[src/rtl/alu_share_ctrl.sv]
`default_nettype none
// ============================================================================
// Module      : alu_share_ctrl
// Description : Two-client arbiter for a single shared external ALU. Captures
//               the winning request's operands, holds them on the ALU for
//               ALU_LAT cycles, registers result and flags, and returns them
//               with a one-cycle done pulse. Ties alternate between clients.
//               Optional per-client completion counters are built when the
//               macro ALU_SHARE_STATS_EN is defined.
// Revision    : 1.0 - initial release
// ============================================================================
module alu_share_ctrl #(
    parameter int WIDTH   = 16,
    parameter int ALU_LAT = 1
) (
    input  logic             clk,
    input  logic             rst,
    input  logic             req0,
    input  logic             req1,
    input  logic [WIDTH-1:0] a0,
    input  logic [WIDTH-1:0] b0,
    input  logic [WIDTH-1:0] a1,
    input  logic [WIDTH-1:0] b1,
    input  logic             c0,
    input  logic             c1,
    input  logic [2:0]       opc0,
    input  logic [2:0]       opc1,
    output logic             ack0,
    output logic             ack1,
    output logic             done0,
    output logic             done1,
    output logic [WIDTH-1:0] rsp_w,
    output logic             rsp_z,
    output logic             rsp_n,
    output logic             busy,
    output logic [WIDTH-1:0] alu_a,
    output logic [WIDTH-1:0] alu_b,
    output logic             alu_c,
    output logic [2:0]       alu_opc,
    input  logic [WIDTH-1:0] alu_w,
    input  logic             alu_z,
    input  logic             alu_n,
    output logic [15:0]      cnt0,
    output logic [15:0]      cnt1
);

    localparam logic [1:0] c_IDLE = 2'd0;
    localparam logic [1:0] c_EXEC = 2'd1;
    localparam logic [1:0] c_RESP = 2'd2;

    // Latency counter is 4 bits wide because ALU_LAT is limited to 1..15.
    localparam logic [3:0] c_LAT_M1 = 4'(ALU_LAT - 1);

    logic [1:0] r_state;
    logic [3:0] r_cnt;
    // Client of the most recent grant; also identifies the owner of the
    // operation currently in flight.
    logic       r_last_grant;
    logic       w_pick1;
    logic       w_finish;

    // Client 1 wins when it is the only requester, or on a tie when client 0
    // was served last.
    assign w_pick1  = req1 & (~req0 | ~r_last_grant);
    assign w_finish = (r_state == c_EXEC) && (r_cnt == 4'd0);
    assign busy     = (r_state != c_IDLE);

    // Arbitration, operand capture, latency timing and result capture.
    always_ff @(posedge clk) begin
        if (rst) begin
            r_state      <= c_IDLE;
            r_cnt        <= 4'd0;
            r_last_grant <= 1'b1;
            ack0         <= 1'b0;
            ack1         <= 1'b0;
            done0        <= 1'b0;
            done1        <= 1'b0;
            rsp_w        <= '0;
            rsp_z        <= 1'b0;
            rsp_n        <= 1'b0;
            alu_a        <= '0;
            alu_b        <= '0;
            alu_c        <= 1'b0;
            alu_opc      <= 3'd0;
        end else begin
            ack0  <= 1'b0;
            ack1  <= 1'b0;
            done0 <= 1'b0;
            done1 <= 1'b0;
            case (r_state)
                c_IDLE: begin
                    if (req0 | req1) begin
                        if (w_pick1) begin
                            alu_a   <= a1;
                            alu_b   <= b1;
                            alu_c   <= c1;
                            alu_opc <= opc1;
                            ack1    <= 1'b1;
                        end else begin
                            alu_a   <= a0;
                            alu_b   <= b0;
                            alu_c   <= c0;
                            alu_opc <= opc0;
                            ack0    <= 1'b1;
                        end
                        r_last_grant <= w_pick1;
                        r_cnt        <= c_LAT_M1;
                        r_state      <= c_EXEC;
                    end
                end
                c_EXEC: begin
                    if (r_cnt != 4'd0) begin
                        r_cnt <= r_cnt - 4'd1;
                    end else begin
                        rsp_w   <= alu_w;
                        rsp_z   <= alu_z;
                        rsp_n   <= alu_n;
                        done0   <= ~r_last_grant;
                        done1   <= r_last_grant;
                        r_state <= c_RESP;
                    end
                end
                c_RESP: begin
                    r_state <= c_IDLE;
                end
                default: begin
                    r_state <= c_IDLE;
                end
            endcase
        end
    end

`ifdef ALU_SHARE_STATS_EN
    // Saturating per-client completion counters, stepped with done.
    always_ff @(posedge clk) begin
        if (rst) begin
            cnt0 <= 16'd0;
            cnt1 <= 16'd0;
        end else if (w_finish) begin
            if (!r_last_grant && (cnt0 != 16'hFFFF)) begin
                cnt0 <= cnt0 + 16'd1;
            end
            if (r_last_grant && (cnt1 != 16'hFFFF)) begin
                cnt1 <= cnt1 + 16'd1;
            end
        end
    end
`else
    assign cnt0 = 16'd0;
    assign cnt1 = 16'd0;
`endif

endmodule
`default_nettype wire

[config.mk]
export PLATFORM = ihp-sg13g2
export DESIGN_NAME = alu_share_ctrl
export DESIGN_NICKNAME = d
export VERILOG_FILES = /design/src/rtl/alu_share_ctrl.sv
export SDC_FILE = /design/constraint.sdc
export NUM_CORES = 1
export LEC_CHECK = 0
export BUFFER_PORTS_ARGS = -buffer_cell sg13g2_buf_2
export CORE_ASPECT_RATIO = 0.5
export CORE_MARGIN = 20
export CORE_UTILIZATION = 49
export DETAILED_ROUTE_END_ITERATION = 12
export MAX_ROUTING_LAYER = Metal4
export PLACE_DENSITY = 0.84
export SLEW_MARGIN = 25
export SYNTH_ARGS = -nofsm -noshare
export SYNTH_HDL_FRONTEND = slang
export SYNTH_SLANG_ARGS = --single-unit
[constraint.sdc]
create_clock -name clk -period 2.7 [get_ports clk]
set_clock_uncertainty 0.1 [all_clocks]
set_input_delay 0.135 -clock clk [delete_from_list [all_inputs] [get_ports clk]]
set_output_delay 0.135 -clock clk [all_outputs]
set_load 0.02 [all_outputs]
# Word level (Yosys, flattened, before mapping)
# Cells that the tools add are included.
[word_totals] mem_bits_ro=0 latchBits=0 word_cells=50 mem_bits_rw=0 reg_bits=65 in_bits=94 memories=0 out_inout_bits=91
[classes] muxes=12 bitwise_logic=9 div_mod_pow=0 n_shift=0 magnitude_cmp=0 eq_ne=4 addsub=1 n_mul=0 n_reduce_logical=10
[op_table] operator="$mux W16" n=2
[op_table] operator="$mux W4" n=2
[op_table] operator="$pmux W4 S2" n=1
[op_table] operator="$not A1 Y1" n=6
[op_table] operator="$reduce_and A2 Y1" n=3
[op_table] operator="$reduce_or A3 Y1" n=2
[op_table] operator="$mux W2" n=2
[op_table] operator="$ne A2 B2 Y1 const B" n=2
[op_table] operator="$pmux W2 S2" n=1
[op_table] operator="$reduce_bool A2 Y1" n=2
[op_table] operator="$reduce_bool A4 Y1" n=1
[op_table] operator="$sub A4 B1 Y4 const B" n=1
[op_table] operator="$mux W1" n=3
[op_table] operator="$mux W3" n=1
[op_table] operator="$reduce_and A3 Y1" n=1
[op_table] operator="$eq A2 B1 Y1 const B" n=1
[op_table] operator="$logic_not A2 Y1" n=1
[op_table] operator="$ne A2 B1 Y1 const B" n=1
[op_table] operator="$or A1 B1 Y1" n=2
[op_table] operator="$and A1 B1 Y1" n=1

# Logic depth before layout (Yosys ltp)
# Gate-level depths: netlist (run 1).
[depth] depth_word=4 ltp_mapped=7

# Least setup slack after synthesis (run 1)
# Ideal clock, no wire load.
[synth_path] path_type="register to register" startpoint="register r_cnt[3]" endpoint="register rsp_w[10]" synth_period_minus_slack_ns=1.111 t_arrival_ns=0.883 path_slack_ns=1.589 path_stages_with_launch=6 t_required_ns=2.473 setup_time_ns=0.127 path_buffers=1 cell_sequence="dfrbpq_1 or2_1 nor4_2 buf_8 nand2_2 a21oi_2"
[synth_via] elab_chain_len=3
[synth_rtl] item="start: declaration" line="55" text="logic [3:0] r_cnt;"
[synth_rtl] item="start signal: assignment" line="107" text="r_cnt <= c_LAT_M1;"
[synth_rtl] item="start signal: assignment" line="113" text="r_cnt <= r_cnt - 4'd1;"
[synth_rtl] item="$reduce_bool A4 Y1" line="112" text="if (r_cnt != 4'd0) begin"
[synth_rtl] item="$not A1 Y1 (no source line)"
[synth_rtl] item="$reduce_and A2 Y1 (no source line)"
[synth_rtl] item="end signal: assignment" line="115" text="rsp_w <= alu_w;"
[synth_rtl] item="end: declaration" line="32" text="output logic [WIDTH-1:0] rsp_w,"
# Every way passes these cells.
# A chain may end at the register's enable or synchronous reset.

==> out/summary.txt, run 1 <==
Run status: finished with violations
Final Setup Violations: 0
Library cells used by synthesis: 26
Detail-routed via count per cell: 5.74
Post-CTS resize count: 0
Clock Sinks: 65
DR iter-0 viols: 328
Worst setup endpoint: alu_a[0]
CP max FO: 8
DRT Pass-1 Iters: 5
Seq pwr share: 45.5%
Switching share of power: 20.4%
Avg WL per Cell: 31.5 um
Compound-cell area share of the yosys netlist: 12.2%
Worst vdd ir: 6250 uV
ANT cells: 0
Core footprint: 10100 um2
Worst-case hold slack: 0.0711 ns
P_sw: 647 uW
Critical setup path kind: input port to flip-flop
Relative slew slack: 85.4%
Antenna viol nets, final: 0
Main combinational cell family by area after synthesis: simple AND/OR/NAND/NOR gates
RSZ-0062 raised after global routing: false
Req. time, crit path: 2.77 ns
Well Taps: 0
Final Cycle Share: 79.8%
First-pass GRT wire length: 30700 um
Mux contribution to synthesized area: 0%
Slew Viols, Final: 0
PD cells: 333 nW/um2
Fill count: 158
DRC Markers: 0
Worst hold path class: input port to flip-flop
Area grow syn2layout: 77.4%
Inserted Clock Buffers: 17
R2R Path End: alu_a[0]
Die Wd: 188 um
Reg-to-reg slack, setup: 0.62 ns
Dpl hpwl: 11100 um
Synth Cell Area: 5380 um2
Die area: 21500 um2
CP Launch Type: input port
Row cnt: 18
RR Startpoint: r_state[0]
Clk pwr share: 40.5%
Worst Tran Pin Value: 0.366 ns
Max cap viols: 0
Crit path from: rst
Max-fanout violation count: 1
Failing checks: max-fanout violations
Final hold viol count: 0
Post-CTS Setup Repair Bufs: 0
P_int: 2.53 mW
GR Layer Usage Metal3: 18.0%
CTS tree: built
CP Capture Type: flip-flop
XOR/XNOR Fraction of Synth Area: 0%
Hold Path Cell Cnt: 3
Initial Util: 53.4%
Area share of and/or/nand/nor cells after synthesis: 20.6%
CTS H-tree lvls: 4
Mean area per synthesized cell: 17.1 um2
Sequential area share after synthesis: 59.2%
Fmax achieved: 464 MHz
Grt Metal2 use: 35.2%
Root buf cell: buf_8
Worst-path clk slew: 0.03 ns
Comb power frac: 14.1%
Initial antenna violation count: 0
Skew-Pair Late Insertion Delay: 0.30 ns
Fraction of layout cells with a size suffix above 1: 29.2%
Register-to-Register Path Depth: 8
GRT Metal4 Usage: 2.22%
Warnings, synthesis: 1
Total Routing Usage GR: 18.4%
GPL Wtd Cong: 0.769
Drt total wl: 20700 um
Post-Syn Instances: 315
Total grt overflow: 0
I/O pin total: 185
Crit path DAT: 2.23 ns
Busiest metal layer after global routing: Metal2
Fin nets: 739
CTS max path bufs: 2
Vias: 3774
Die Ht: 114 um
Tmin final: 2.16 ns
P_leak: 160 nW
Largest net degree at the start of global routing: 17
IO Port Bufs: 152
Vias in the first global route: 3855
Setup TNS Final: 0 ns
Yosys reg bits: 65
-- critical path, stage by stage --
cell           delay, ns
dlygate4sd3_1       0.38
buf_2               0.12
nor3_1              0.17
and3_1              0.21
buf_1               0.20
buf_1               0.22
buf_1               0.22
a22oi_1             0.12
nand2_1             0.07
dlygate4sd3_1       0.37
-- kinds of logic after synthesis --
family                 Yosys count
AOI/OAI and AO/OA               59
buffers and inverters           53
DFF                             65
other                            2
and+or+nand+nor                136
-- power groups by stage --
stage	combinational [mW]	clock, mW	sequential, mW
after floorplan	0.130	0	1.48
after global routing	0.474	1.33	1.45
after CTS	0.408	1.28	1.44
after detailed placement	0.294	0	1.45
final	0.446	1.28	1.44
after global placement	0.291	0	1.44
-- layout by cell type (no fill, tap or decap), types with 3 or more instances in the layout --
cell and n:
tielo 32, nand2_2 10, nand2_1 99, dfrbpq_1 65, buf_16 16, nor3_1 6
a22oi_1 37, buf_2 152, nor2_1 3, nand2b_1 5, dlygate4sd3_1 91, a21oi_1 11
a21oi_2 10, buf_1 24, inv_1 17, tiehi 65
-- state kept, by name, summed over array words and instances (netlist names) --
signal and cells:
alu_a 16, alu_b 16, rsp_w 16, r_cnt 4, alu_opc 3, r_state 2
ack0 1, ack1 1, alu_c 1, done0 1, done1 1, r_last_grant 1
rsp_n 1, rsp_z 1
-- stage by stage --
stage          instances  setup WS (ns)  utilization [%]  area [um2]  power [mW]
2_1_floorplan        410           1.59                -        6070        1.61
3_3_place_gp         535           1.22             71.8        7220        1.73
3_5_place_dp         535           1.17             71.8        7220        1.74
4_1_cts              658          0.781             94.8        9530        3.12
5_1_grt              658          0.440             94.8        9530        3.25
6_report             658          0.545             94.8        9530        3.17
-- synth_stat cells --
library cell,count,area (um2)
or4_1,1,14.5
nor3_1,6,54.4
nor4_2,1,21.8
inv_1,2,10.9
nand3_1,1,9.07
or2_1,2,18.1
a21oi_1,11,99.8
tielo,1,7.26
nand2b_2,1,14.5
nand3b_1,1,12.7
dfrbpq_1,65,3180
and2_1,1,9.07
nand2_1,99,719
nor4_1,2,21.8
nand2b_1,5,45.4
nand2_2,10,109
tiehi,1,7.26
o21ai_1,1,9.07
and3_2,1,12.7
nor2_1,3,21.8
buf_8,1,23.6
a21oi_2,10,145
buf_1,42,305
buf_2,8,72.6
a22oi_1,37,401
and3_1,2,25.4
-- worst min-delay path by stage --
stage	endpoint	from
2_1_floorplan	alu_a[0]	a0[0]
4_1_cts	r_state[0]	req0
6_report	r_state[0]	req0
5_1_grt	r_state[0]	req0
3_5_place_dp	rsp_n	rsp_n
3_3_place_gp	done0	r_last_grant
-- final cells by class --
type                            instances  area, um2  area share [%]
Sequential cell                        65       3180            33.4
Timing Repair Buffer                  267       3040            31.9
Multi-Input combinational cell        195       1770            18.5
Clock buffer                           17        749            7.86
Tie cell                               97        704            7.38
Clock inverter                         15       81.6           0.856
Inverter                                2       10.9           0.114
-- routing by layer --
metal	part of all wire, %	wire (um)
Metal4	10	2110
Metal5	0	0
Metal2	51	10500
Metal3	39	8130
-- what timing repair did --
action	4_1_cts	5_1_grt
endpoints found under the hold margin	57	0
endpoints found under the setup margin	0	0
hold buffers	91	0
(Power assumes the default switching activity.)
==> run 2: changes to the inputs <==
--- a/config.mk
+++ b/config.mk
@@ -8,10 +8,10 @@
 export BUFFER_PORTS_ARGS = -buffer_cell sg13g2_buf_2
 export CORE_ASPECT_RATIO = 0.5
 export CORE_MARGIN = 20
-export CORE_UTILIZATION = 49
+export CORE_UTILIZATION = 41
 export DETAILED_ROUTE_END_ITERATION = 12
 export MAX_ROUTING_LAYER = Metal4
-export PLACE_DENSITY = 0.84
+export PLACE_DENSITY = 0.74
 export SLEW_MARGIN = 25
 export SYNTH_ARGS = -nofsm -noshare
 export SYNTH_HDL_FRONTEND = slang
==> constraint.sdc (replaced) <==
create_clock -name clk -period 1.94 [get_ports clk]
set_clock_uncertainty 0.1 [all_clocks]
set_input_delay 0.097 -clock clk [delete_from_list [all_inputs] [get_ports clk]]
set_output_delay 0.097 -clock clk [all_outputs]
set_load 0.02 [all_outputs]
==> run 2 against run 1 <==
Net effect:
- the flow still finishes with violations (max-fanout violations)
- utilization down 16 points
- hold slack lost 0.058 ns
- register-to-register slack worse by 0.36 ns
- critical path type unchanged
- largest cell class unchanged
- largest power group unchanged
==> out/summary.txt, run 2 (synthesized netlist as in run 1, its figures left out) <==
Drt total wl: 15400 um (-25%)
DRC Markers: 0 (unchanged)
CP Launch Type: input port
RSZ-0062 raised after global routing: false
Reg-to-reg slack, setup: 0.26 ns (-0.36 ns)
First-pass GRT wire length: 23200 um (-25%)
Fin nets: 746 (+0.95%)
Die Wd: 202 um (+7.3%)
Initial Util: 44.0% (-9.5 points)
Fmax achieved: 590 MHz
Comb power frac: 13.4% (-0.7 points)
Row cnt: 20 (+2)
Post-CTS Setup Repair Bufs: 0 (unchanged)
Total grt overflow: 0 (unchanged)
P_sw: 822 uW (+27%)
PD cells: 452 nW/um2 (+36%)
Switching share of power: 18.9% (-1.5 points)
Tmin final: 1.70 ns
Skew-Pair Late Insertion Delay: 0.29 ns (about the same)
Setup TNS Final: 0 ns (unchanged)
CTS max path bufs: 2 (unchanged)
Area post-placement: 7270 um2 (+0.75%)
Critical setup path kind: input port to flip-flop
Req. time, crit path: 2.01 ns (-0.76 ns)
Largest registers: alu_a (16), alu_b (16), rsp_w (16)
Vias in the first global route: 3326 (-14%)
Commonest non-fill, non-tap cell in the layout: buf_2
Die Ht: 121 um (+6.1%)
Run status: finished with violations
Largest net degree at the start of global routing: 17 (unchanged)
Antenna viol nets, final: 0 (unchanged)
Crit path DAT: 1.77 ns (-0.46 ns)
Max cap viols: 0 (unchanged)
Vias: 3021 (-20%)
CTS tree: built
Final Cycle Share: 87.4%
ANT cells: 0 (unchanged)
Die area: 24400 um2 (+14%)
Well Taps: 0 (unchanged)
Root buf cell: buf_8
Relative slew slack: 84.5% (-0.92 points)
Clock Sinks: 65 (unchanged)
Area grow syn2layout: 78.4%
Final Setup Violations: 0 (unchanged)
Seq pwr share: 46.0% (+0.5 points)
Fin area: 9590 um2 (+0.57%)
GPL Wtd Cong: 0.747 (-2.9%)
DR iter-0 viols: 84 (-74%)
Clk pwr share: 40.6% (about the same)
Initial antenna violation count: 0 (unchanged)
Max-fanout violation count: 1 (unchanged)
Final hold viol count: 0 (unchanged)
Commonest non-fill, non-tap cells in the layout: buf_2 (154), nand2_1 (99), dlygate4sd3_1 (91)
Core footprint: 12200 um2 (+22%)
Dpl hpwl: 11300 um (+1.6%)
CP Capture Type: flip-flop
P_int: 3.52 mW (+39%)
Fraction of layout cells with a size suffix above 1: 29.2% (about the same)
IO Port Bufs: 152 (unchanged)
Worst-path clk slew: 0.03 ns (about the same)
CTS H-tree lvls: 4 (unchanged)
P_leak: 261 nW (+63%)
Inserted Clock Buffers: 17 (unchanged)
Worst hold path class: input port to flip-flop
Failing checks: max-fanout violations
DRT Pass-1 Iters: 4 (-1)
CP max FO: 8 (unchanged)
Total Routing Usage GR: 11.8% (-6.6 points)
I/O pin total: 185 (unchanged)
Worst Tran Pin Value: 0.389 ns (+0.0231 ns)
Detail-routed via count per cell: 4.54 (-21%)
Avg WL per Cell: 23.2 um (-26%)
Slew Viols, Final: 0 (unchanged)
Worst vdd ir: 5690 uV (-8.9%)
[run 2: worst paths after layout]
path,cells past startpoint,to,startpoint
setup / recovery,9,alu_a[7],rst
hold / removal,3,r_state[0],req0
setup reg to reg,7,alu_b[13],r_state[0]
hold reg to reg,1,done0,r_last_grant
[run 2: timing repair]
action                                 CTS  global route
hold buffers                            91             0
gates resized for setup                  0             0
endpoints found under the hold margin   55             0
[run 2: worst max-delay path, stage by stage]
cell and delay [ns]:
dlygate4sd3_1 0.37, buf_2 0.10, nor3_1 0.12, and3_1 0.19, buf_1 0.20, buf_1 0.20
a22oi_1 0.09, nand2_1 0.05, dlygate4sd3_1 0.36
[run 2: power groups by stage]
stage	clock network, mW	logic (mW)	registers (mW)
floorplan	0	0.181	2.07
global placement	0	0.412	2.01
detailed placement	0	0.416	2.01
CTS	1.78	0.571	2.00
global route	1.84	0.629	2.00
finish	1.76	0.581	2.00
[run 2: per-stage QoR]
stage | worst slack, ns | std cells | power (mW) | hold slack, ns | utilization, %
6_report | 0.245 | 665 | 4.34 | 0.0135 | 78.4
5_1_grt | 0.105 | 665 | 4.48 | 0.0116 | 78.4
4_1_cts | 0.260 | 665 | 4.35 | 0.00992 | 78.4
3_5_place_dp | 0.591 | 542 | 2.43 | 0.156 | 59.5
3_3_place_gp | 0.649 | 542 | 2.42 | 0.155 | 59.5
2_1_floorplan | 0.829 | 410 | 2.25 | 0.0905 | -
[run 2: routing by layer]
layer	track usage, %	routed length, um	share of wire [%]
Metal5	-	0	0
Metal4	0	149	0.96
Metal3	12.5	6210	40
Metal2	22.8	9080	59
[run 2: layout make-up]
| class | count | area, um2 |
|---|---|---|
| Sequential cell | 65 | 3180 |
| Timing Repair Buffer | 274 | 3090 |
| Fill cell | 478 | 2640 |
| Multi-Input combinational cell | 195 | 1770 |
| Clock buffer | 17 | 749 |
| Tie cell | 97 | 704 |
| Clock inverter | 15 | 81.6 |
| Inverter | 2 | 10.9 |
==> run 3: changes to the inputs <==
==> constraint.sdc (replaced) <==
create_clock -name clk -period 1.41 [get_ports clk]
set_clock_uncertainty 0.1 [all_clocks]
set_input_delay 0.0705 -clock clk [delete_from_list [all_inputs] [get_ports clk]]
set_output_delay 0.0705 -clock clk [all_outputs]
set_load 0.02 [all_outputs]
==> run 3 against run 2 <==
Net effect:
- the run still ends with max-fanout violations unresolved
- global-route usage up 1.4 points
- final cell count decreased by 0.30%
- power up 37%
- critical path depth decreased by 1
- hold slack better by 0.051 ns
- clock power rose by 37%
- flip-flop and latch count unchanged
- routed wire length up 12%
- critical path type unchanged
- largest cell class is now buffers
- largest power group unchanged
- highest routed layer unchanged
==> out/summary.txt, run 3 (synthesized netlist as in run 1, its figures left out) <==
Run status: finished with violations
Failing checks: max-fanout violations
R2R Path End: rsp_n
Detail-routed via count per cell: 4.93 (+8.4%)
CTS max path bufs: 2 (unchanged)
IO Port Bufs: 152 (unchanged)
CP Launch Type: input port
Worst-case hold slack: 0.0649 ns (+0.0514 ns)
Skew-Pair Late Insertion Delay: 0.29 ns (about the same)
Inserted Clock Buffers: 17 (unchanged)
CTS tree: built
Fill count: 461 (-3.6%)
Final core utilization: 79.3% (+0.91 points)
Tmin final: 1.27 ns
Vias: 3266 (+8.1%)
Vias in the first global route: 3458 (+4.0%)
Max cap viols: 0 (unchanged)
Crit path DAT: 1.34 ns (-0.43 ns)
Worst hold path class: input port to flip-flop
Row cnt: 20 (unchanged)
Antenna viol nets, final: 0 (unchanged)
I/O pin total: 185 (unchanged)
Total Routing Usage GR: 13.3% (+1.4 points)
Relative slew slack: 89.8% (+5.3 points)
Largest net degree at the start of global routing: 17 (unchanged)
ANT cells: 0 (unchanged)
Commonest non-fill, non-tap cells in the layout: buf_2 (156), nand2_1 (99), dlygate4sd3_1 (93)
Initial Util: 44.0% (unchanged)
Die Wd: 202 um (unchanged)
Area grow syn2layout: 80.4%
GPL Wtd Cong: 0.745 (-0.25%)
DRT Pass-1 Iters: 4 (unchanged)
Post-CTS Setup Repair Bufs: 0 (unchanged)
Hold Startpoint: req1
Slew Viols, Final: 0 (unchanged)
Root buf cell: buf_8
CP max FO: 7 (-1)
Post-CTS resize count: 0 (unchanged)
CTS Hold Bufs: 93 (+2.2%)
Well Taps: 0 (unchanged)
Dpl hpwl: 11300 um (+0.34%)
PD cells: 613 nW/um2 (+35%)
Pre-CTS WS: 0.189 ns (-0.402 ns)
Fraction of layout cells with a size suffix above 1: 30.8% (+1.6 points)
Clock Sinks: 65 (unchanged)
P_leak: 259 nW (-0.78%)
CTS H-tree lvls: 4 (unchanged)
Avg WL per Cell: 26.2 um (+13%)
Die area: 24400 um2 (unchanged)
Critical setup path kind: input port to flip-flop
Initial antenna violation count: 0 (unchanged)
Hold EP: r_cnt[1]
DR iter-0 viols: 176 (+110%)
RR Startpoint: r_state[1]
Reg-to-reg slack, setup: 0.14 ns (-0.12 ns)
Fin nets: 744 (-0.27%)
Worst-path clk slew: 0.03 ns (about the same)
Setup TNS Final: 0 ns (unchanged)
Worst Tran Pin Value: 0.256 ns (-0.134 ns)
Largest registers: alu_a (16), alu_b (16), rsp_w (16)
Worst setup margin: 0.136 ns (-0.108 ns)
Commonest non-fill, non-tap cell in the layout: buf_2
Die Ht: 121 um (unchanged)
Core footprint: 12200 um2 (unchanged)
Hold Path Cell Cnt: 5 (+2)
Total grt overflow: 0 (unchanged)
RSZ-0062 raised after global routing: false
Final hold viol count: 0 (unchanged)
Max-fanout violation count: 1 (unchanged)
First-pass GRT wire length: 25600 um (+10%)
Final Cycle Share: 90.3%
Req. time, crit path: 1.47 ns (-0.54 ns)
CP Capture Type: flip-flop
Fmax achieved: 785 MHz
Final Setup Violations: 0 (unchanged)
Drt total wl: 17400 um (+12%)
Worst vdd ir: 5970 uV (+4.9%)
Total power: 5.94 mW (+37%)
Register-to-Register Path Depth: 5 (-2)
DRC Markers: 0 (unchanged)
-- run 3: cell count changes in the layout (fill, tap and decap cells not counted) --
cell           delta
buf_1            -14
buf_8             +5
buf_4             +3
buf_2             +2
dlygate4sd3_1     +2
-- run 3: per-layer routing --
layer	vias up	track usage (%)	wire length, um
Metal5	-	-	0
Metal4	0	0.381	674
Metal2	1499	26.4	10100
Metal3	92	13.2	6610
Metal1	1675	-	-
-- run 3: stage by stage --
stage | cells | cell area [um2]
2_1_floorplan | 410 | 6070
3_3_place_gp | 538 | 7350
3_5_place_dp | 538 | 7350
4_1_cts | 663 | 9700
5_1_grt | 663 | 9700
6_report | 663 | 9700
-- run 3: power breakdown --
group	switching, mW	total [mW]	internal [mW]
clock network	0.683	2.41	1.73
registers	0.0567	2.75	2.70
logic	0.399	0.782	0.383
total	1.14	5.94	4.80
-- run 3: layout make-up --
cell class                      count  area (um2)  share of cell area, %
Sequential cell                    65        3180                   32.8
Multi-Input combinational cell    195        1770                   18.2
Timing Repair Buffer              272        3200                   33.0
Inverter                            2        10.9                  0.112
Tie cell                           97         704                   7.26
Clock buffer                       17         749                   7.73
Clock inverter                     15        81.6                  0.842
-- run 3: how the worst max path moves through the flow --
stage / start / to / slack, ns
6_report: req0 / alu_opc[0] / 0.14
5_1_grt: r_state[0] / alu_opc[0] / 0.06
4_1_cts: req0 / alu_a[15] / 0.17
3_5_place_dp: r_cnt[3] / rsp_n / 0.19
3_3_place_gp: r_state[0] / alu_a[2] / 0.23
2_1_floorplan: r_cnt[3] / rsp_w[10] / 0.30
-- run 3: worst max-delay path: stages --
cell and delay, ns:
dlygate4sd3_1 0.36, buf_2 0.10, or2_1 0.10, a21oi_1 0.22, buf_4 0.20, buf_2 0.13
a22oi_1 0.08, nand2_1 0.07
